**src/rtl/x74xx_gate_bank_pipe_if.sv**
```systemverilog
// Gate bank bus: per-beat operands/opcode in, gated result, valid and activity count out.
// master drives the beat and control inputs; slave is the gate bank itself.
interface x74xx_gate_bank_pipe_if #(
    parameter int CHANNELS = 4,
    parameter int WIDTH    = 1,
    parameter int CNT_W    = 16
);
    localparam int N = CHANNELS * WIDTH;

    logic [1:0]       op;
    logic             in_valid;
    logic             hold;
    logic [N-1:0]     a;
    logic [N-1:0]     b;
    logic [N-1:0]     y;
    logic             out_valid;
    logic             cnt_clear;
    logic [CNT_W-1:0] toggle_count;

    modport master (
        output op, in_valid, hold, a, b, cnt_clear,
        input  y, out_valid, toggle_count
    );

    modport slave (
        input  op, in_valid, hold, a, b, cnt_clear,
        output y, out_valid, toggle_count
    );
endinterface

```
**src/rtl/x74xx_gate_bank_pipe.sv**
```systemverilog
// Bank of bitwise 2-input gates (OR/AND/XOR/NOR) behind a STAGES-deep pipeline (0 = combinational).
// Latency STAGES edges; hold freezes every stage and drops the offered beat; no queuing.
module x74xx_gate_bank_pipe #(
    parameter int CHANNELS = 4,
    parameter int WIDTH    = 1,
    parameter int STAGES   = 1,
    parameter int CNT_W    = 16
) (
    input  logic                  clock_50,
    input  logic                  reset,
    x74xx_gate_bank_pipe_if.slave bus
);
    localparam int N = CHANNELS * WIDTH;
    localparam logic [CNT_W-1:0] CNT_MAX = '1;

    logic [N-1:0]     y_int;
    logic             vld_int;
    logic [N-1:0]     last_y;
    logic [CNT_W-1:0] toggle_cnt;

    function automatic logic [N-1:0] gate_f(input logic [1:0] op,
                                            input logic [N-1:0] a,
                                            input logic [N-1:0] b);
        logic [N-1:0] r;
        case (op)
            2'b00:   r = a | b;
            2'b01:   r = a & b;
            2'b10:   r = a ^ b;
            default: r = ~(a | b);
        endcase
        return r;
    endfunction

    if (STAGES == 0) begin : g_comb
        assign y_int   = gate_f(bus.op, bus.a, bus.b);
        assign vld_int = bus.in_valid & ~bus.hold;
    end else begin : g_pipe
        logic [N-1:0]      pipe_dat [STAGES];
        logic [STAGES-1:0] pipe_vld;

        // Data only moves with a valid beat, so bubbles leave y at the last result.
        always_ff @(posedge clock_50) begin
            if (reset) begin
                for (int k = 0; k < STAGES; k++) begin
                    pipe_dat[k] <= '0;
                end
                pipe_vld <= '0;
            end else if (!bus.hold) begin
                pipe_vld[0] <= bus.in_valid;
                if (bus.in_valid) begin
                    pipe_dat[0] <= gate_f(bus.op, bus.a, bus.b);
                end
                for (int k = 1; k < STAGES; k++) begin
                    pipe_vld[k] <= pipe_vld[k-1];
                    if (pipe_vld[k-1]) begin
                        pipe_dat[k] <= pipe_dat[k-1];
                    end
                end
            end
        end

        assign y_int   = pipe_dat[STAGES-1];
        assign vld_int = pipe_vld[STAGES-1];
    end

    // A frozen output under hold is not a new observation, so it is not counted.
    always_ff @(posedge clock_50) begin
        if (reset) begin
            last_y     <= '0;
            toggle_cnt <= '0;
        end else begin
            if (vld_int && !bus.hold) begin
                last_y <= y_int;
                if ((y_int != last_y) && (toggle_cnt != CNT_MAX)) begin
                    toggle_cnt <= toggle_cnt + 1'b1;
                end
            end
            if (bus.cnt_clear) begin
                toggle_cnt <= '0;
            end
        end
    end

    assign bus.y            = y_int;
    assign bus.out_valid    = vld_int;
    assign bus.toggle_count = toggle_cnt;
endmodule
```
**src/flat_wrapper.sv**
```systemverilog
// flat-port wrapper written by rule: the top's interface ports become plain ports
module x74xx_gate_bank_pipe_flat 
#(
    parameter int CHANNELS = 4,
    parameter int WIDTH    = 1,
    parameter int STAGES   = 1,
    parameter int CNT_W    = 16
)
  (clock_50, reset, bus_op, bus_in_valid, bus_hold, bus_a, bus_b, bus_cnt_clear, bus_y, bus_out_valid, bus_toggle_count);
  x74xx_gate_bank_pipe_if #(.CHANNELS(CHANNELS), .WIDTH(WIDTH), .CNT_W(CNT_W)) bus_i ();
  input  logic clock_50;
  input  logic reset;
  input wire logic [$bits(bus_i.op)-1:0] bus_op;
  input wire logic [$bits(bus_i.in_valid)-1:0] bus_in_valid;
  input wire logic [$bits(bus_i.hold)-1:0] bus_hold;
  input wire logic [$bits(bus_i.a)-1:0] bus_a;
  input wire logic [$bits(bus_i.b)-1:0] bus_b;
  input wire logic [$bits(bus_i.cnt_clear)-1:0] bus_cnt_clear;
  output wire logic [$bits(bus_i.y)-1:0] bus_y;
  output wire logic [$bits(bus_i.out_valid)-1:0] bus_out_valid;
  output wire logic [$bits(bus_i.toggle_count)-1:0] bus_toggle_count;
  assign bus_i.op = bus_op;
  assign bus_i.in_valid = bus_in_valid;
  assign bus_i.hold = bus_hold;
  assign bus_i.a = bus_a;
  assign bus_i.b = bus_b;
  assign bus_i.cnt_clear = bus_cnt_clear;
  assign bus_y = bus_i.y;
  assign bus_out_valid = bus_i.out_valid;
  assign bus_toggle_count = bus_i.toggle_count;
  x74xx_gate_bank_pipe #(.CHANNELS(CHANNELS), .WIDTH(WIDTH), .STAGES(STAGES), .CNT_W(CNT_W)) u_core (.clock_50(clock_50), .reset(reset), .bus(bus_i));
endmodule
```
**config.mk**
```make
export PLATFORM = ihp-sg13g2
export DESIGN_NAME = x74xx_gate_bank_pipe_flat
export DESIGN_NICKNAME = d
export VERILOG_FILES = /design/src/rtl/x74xx_gate_bank_pipe_if.sv /design/src/rtl/x74xx_gate_bank_pipe.sv /design/src/flat_wrapper.sv
export SDC_FILE = /design/constraint.sdc
export NUM_CORES = 1
export LEC_CHECK = 0
export CAP_MARGIN = 5
export CORE_UTILIZATION = 60
export DETAILED_ROUTE_END_ITERATION = 12
export DONT_BUFFER_PORTS = 1
export PLACE_DENSITY = 0.8
export SLEW_MARGIN = 20
export SYNTH_ARGS = -nofsm -noshare
export SYNTH_HDL_FRONTEND = slang
export SYNTH_SLANG_ARGS = --single-unit
```
**constraint.sdc**
```tcl
create_clock -name clock_50 -period 2.1 [get_ports clock_50]
set_input_delay 0.315 -clock clock_50 [delete_from_list [all_inputs] [get_ports clock_50]]
set_output_delay 0.315 -clock clock_50 [all_outputs]
set_load 0.1 [all_outputs]
```
==> key figures <==
Timing
  • FMAX: 0.733 GHz
  • Setup_tns: 0 ns
  • Worst-Margin Slew: ~0.50 ns
  • Slew Viols, Final: 0
  • Tmin final: around 1.4 ns
  • Final hold vios: 0
  • RSZ-0062 raised after global routing: no
  • Fin Clk Skew: 0.00790 ns
  • Slew Limit Headroom: 80.2%
  • Max-fanout violation count: 0
  • Final setup violation count: 0
  • Period utilisation layout: between 60% and 70%

Logic synthesis
  • Top-area cell type share of the netlist area: about 48%
  • Mapped Avg Cell Area: 15.7 um^2
  • Synth warn: 1
  • Synth area leader: dfrbpq_1
  • Most used flip-flop cell after synthesis: dfrbpq_1
  • Syn Inst Count: roughly 160
  • Synth unique cells: 29
  • Sequential element share of the synthesized area: between 40% and 50%
  • Post-synthesis cell area: ~2600 um^2
  • FF+latch count, synth: 25
  • Largest cells by area after synthesis: dfrbpq_1 (48%), nor2_1 (6.2%), nor3_1 (5.0%)

Detailed routing
  • Metal3 routed WL: 1840 um
  • Detailed Routing Iterations Pass 1: 4
  • Final wirelength: ~4400 um
  • Antenna viol nets, final: 0
  • Via count: 1183
  • Drt drc: 0
  • Avg Vias per Cell: 5.53
  • WL/cell: a little over 20 um
  • First DRT Iteration DRCs: ~120
  • WL Metal2: roughly 2500 um
  • Top sig layer: Metal4
  • Metal4 WL: around 110 um

Pwr
  • Pleak: approximately 70 nW
  • Max rail drop VDD: around 1.7 mV
  • Power Density: between 200 and 300 nW/um^2
  • Pwr Total: between 0.0008 and 0.0009 W

Floorplan
  • Num ports: 36
  • Initial Utilization: 65.5%
  • Die H: around 100 um
  • # rows: 16
  • Core area: between 3000 and 4000 um^2
  • Tap Count: 0
  • Die X: roughly 100 um
  • Full die area: between 10000 and 15000 um^2

Run
  • Max cap viols: 0

Critical path
  • Slowest cell on crit path: buf_1
  • Setup crit start kind: flip-flop
  • Element type at the critical path end: flip-flop
  • Slowest cell delay on critical path: around 0.40 ns
  • Critical-path cell list: buf_1 > nand4_1 > nand4_1 > xor2_1 > nor2_1
  • Most used cell, CP: nand4_1
  • Type of the worst setup path: flip-flop to flip-flop
  • Data arrival, critical path: roughly 1.5 ns
  • CP Max Fanout: 5
  • Required time of the critical path: about 2.2 ns

Clocking
  • Setup repair bufs after CTS: 0
  • Clock sink count: 25
  • TritonCTS clock tree: done
  • Clock insertion delay at the later pin of the skew report: 0.20 ns
  • Post_cts resized: 0
  • Clk Tree Root Cell: buf_2
  • Hold Buf Count CTS: 0
  • Clock Path Buffers: 2
  • Clock Pin Slew Worst Setup and Hold Paths: ~0.070 ns
  • Htree depth: 2
  • Cts bufs inserted: 5

Global route
  • Largest net degree at the start of global routing: 12
  • First-pass GRT wire length: ~7300 um
  • Number of global-route vias before repair: between 1000 and 1500
  • Global route overflow: 0
  • Initial antenna violation count: 0
  • Total GRT Usage: ~6.7%

Layout
  • Nets@finish: around 230
  • Area growth, synth to finish: 14.0%
  • Commonest non-fill, non-tap cells in the layout: dfrbpq_1 (25), tiehi (25), buf_1 (24)
  • Share of layout cells above drive strength 1: about 3.3%
  • ANT cells: 0

Place
  • Global placer's final weighted congestion: between 0.5 and 0.6
  • Hpwl dp: between 3000 and 4000 um
  • I/O Buffers: 0

Min path
  • Hold Path Class: input port to flip-flop

Run status
  • Status: completed
[sequential cells by signal, summed over array words and instances, names as in the netlist]
name,flops
u_core.bus.toggle_count,16
u_core.g_pipe.pipe_dat,4
u_core.last_y,4
u_core.bus.out_valid,1
[critical path: cells and delay by family, from the launching register on]
| family | cells | cell delay, ns |
|---|---|---|
| flip-flops | 1 | 0.20 |
| AND/OR/NAND/NOR | 3 | 0.53 |
| buffers and inverters | 1 | 0.40 |
| XOR/XNOR | 1 | 0.13 |
[final cells by class]
cell class | count | area (um^2)
multi-input combinational | 128 | 1260
sequential | 25 | 1220
tie | 25 | 181
timing repair buffer | 24 | 174
clock buffer | 5 | 45.4
inverter | 4 | 21.8
fill | 193 | 994
clock inverter | 3 | 16.3
[cells by family after synthesis]
| kind of cell | Yosys count | synth area share (%) |
|---|---|---|
| AO/OA/AOI/OAI | 21 | 7.92 |
| XOR/XNOR | 13 | 7.36 |
| buffers and inverters | 9 | 2.83 |
| flip-flops | 25 | 47.7 |
| multiplexers | 3 | 2.12 |
| other | 1 | 0.283 |
| AND/OR/NAND/NOR | 91 | 31.8 |
[report_power, final]
group	switching, W	internal [W]	total [W]
clock network	0.0000953	0.0000522	0.000148
logic	0.0000497	0.0000184	0.0000681
registers	0.00000242	0.000645	0.000647
[final timing paths]
kind,start,end,slack [ns],cells after the start
min reg2reg,u_core.last_y[2]$_SDFFE_PP0P_,u_core.last_y[2]$_SDFFE_PP0P_,0.31,2
max,u_core.bus.toggle_count[11]$_SDFFE_PP0P_,u_core.bus.toggle_count[7]$_SDFFE_PP0P_,0.74,5
min,reset,u_core.last_y[1]$_SDFFE_PP0P_,0.16,1
max reg2reg,u_core.bus.toggle_count[11]$_SDFFE_PP0P_,u_core.bus.toggle_count[7]$_SDFFE_PP0P_,0.74,5
[per-stage QoR]
stage	util, %	cells	hold slack [ns]	setup slack [ns]	area (um^2)
floorplan	-	187	0.288	0.602	2740
global placement	73.1	206	0.290	0.807	2860
detailed placement	73.1	206	0.295	0.753	2860
CTS	74.6	214	0.156	0.730	2920
global route	74.6	214	0.141	0.610	2920
finish	74.6	214	0.158	0.735	2920
[synth_stat cells (all sizes together) (2+ instances only)]
master,count
dfrbpq,25
nor2,22
nand2,17
nor3,14
a21oi,13
nand3,8
xor2,7
nor2b,6
xnor2,6
and2,5
buf,5
nand4,5
o21ai,5
and4,4
inv,4
mux2,3
a21o,2
and3,2
nand2b,2
nor4,2
[layer usage]
layer / vias to the layer above / GRT usage (%)
Metal5: - / 0
Metal4: 0 / 0
Metal3: 31 / 10.2
Metal2: 494 / 17.5
Metal1: 658 / -
No activity file was read; power rests on OpenSTA's default activity.
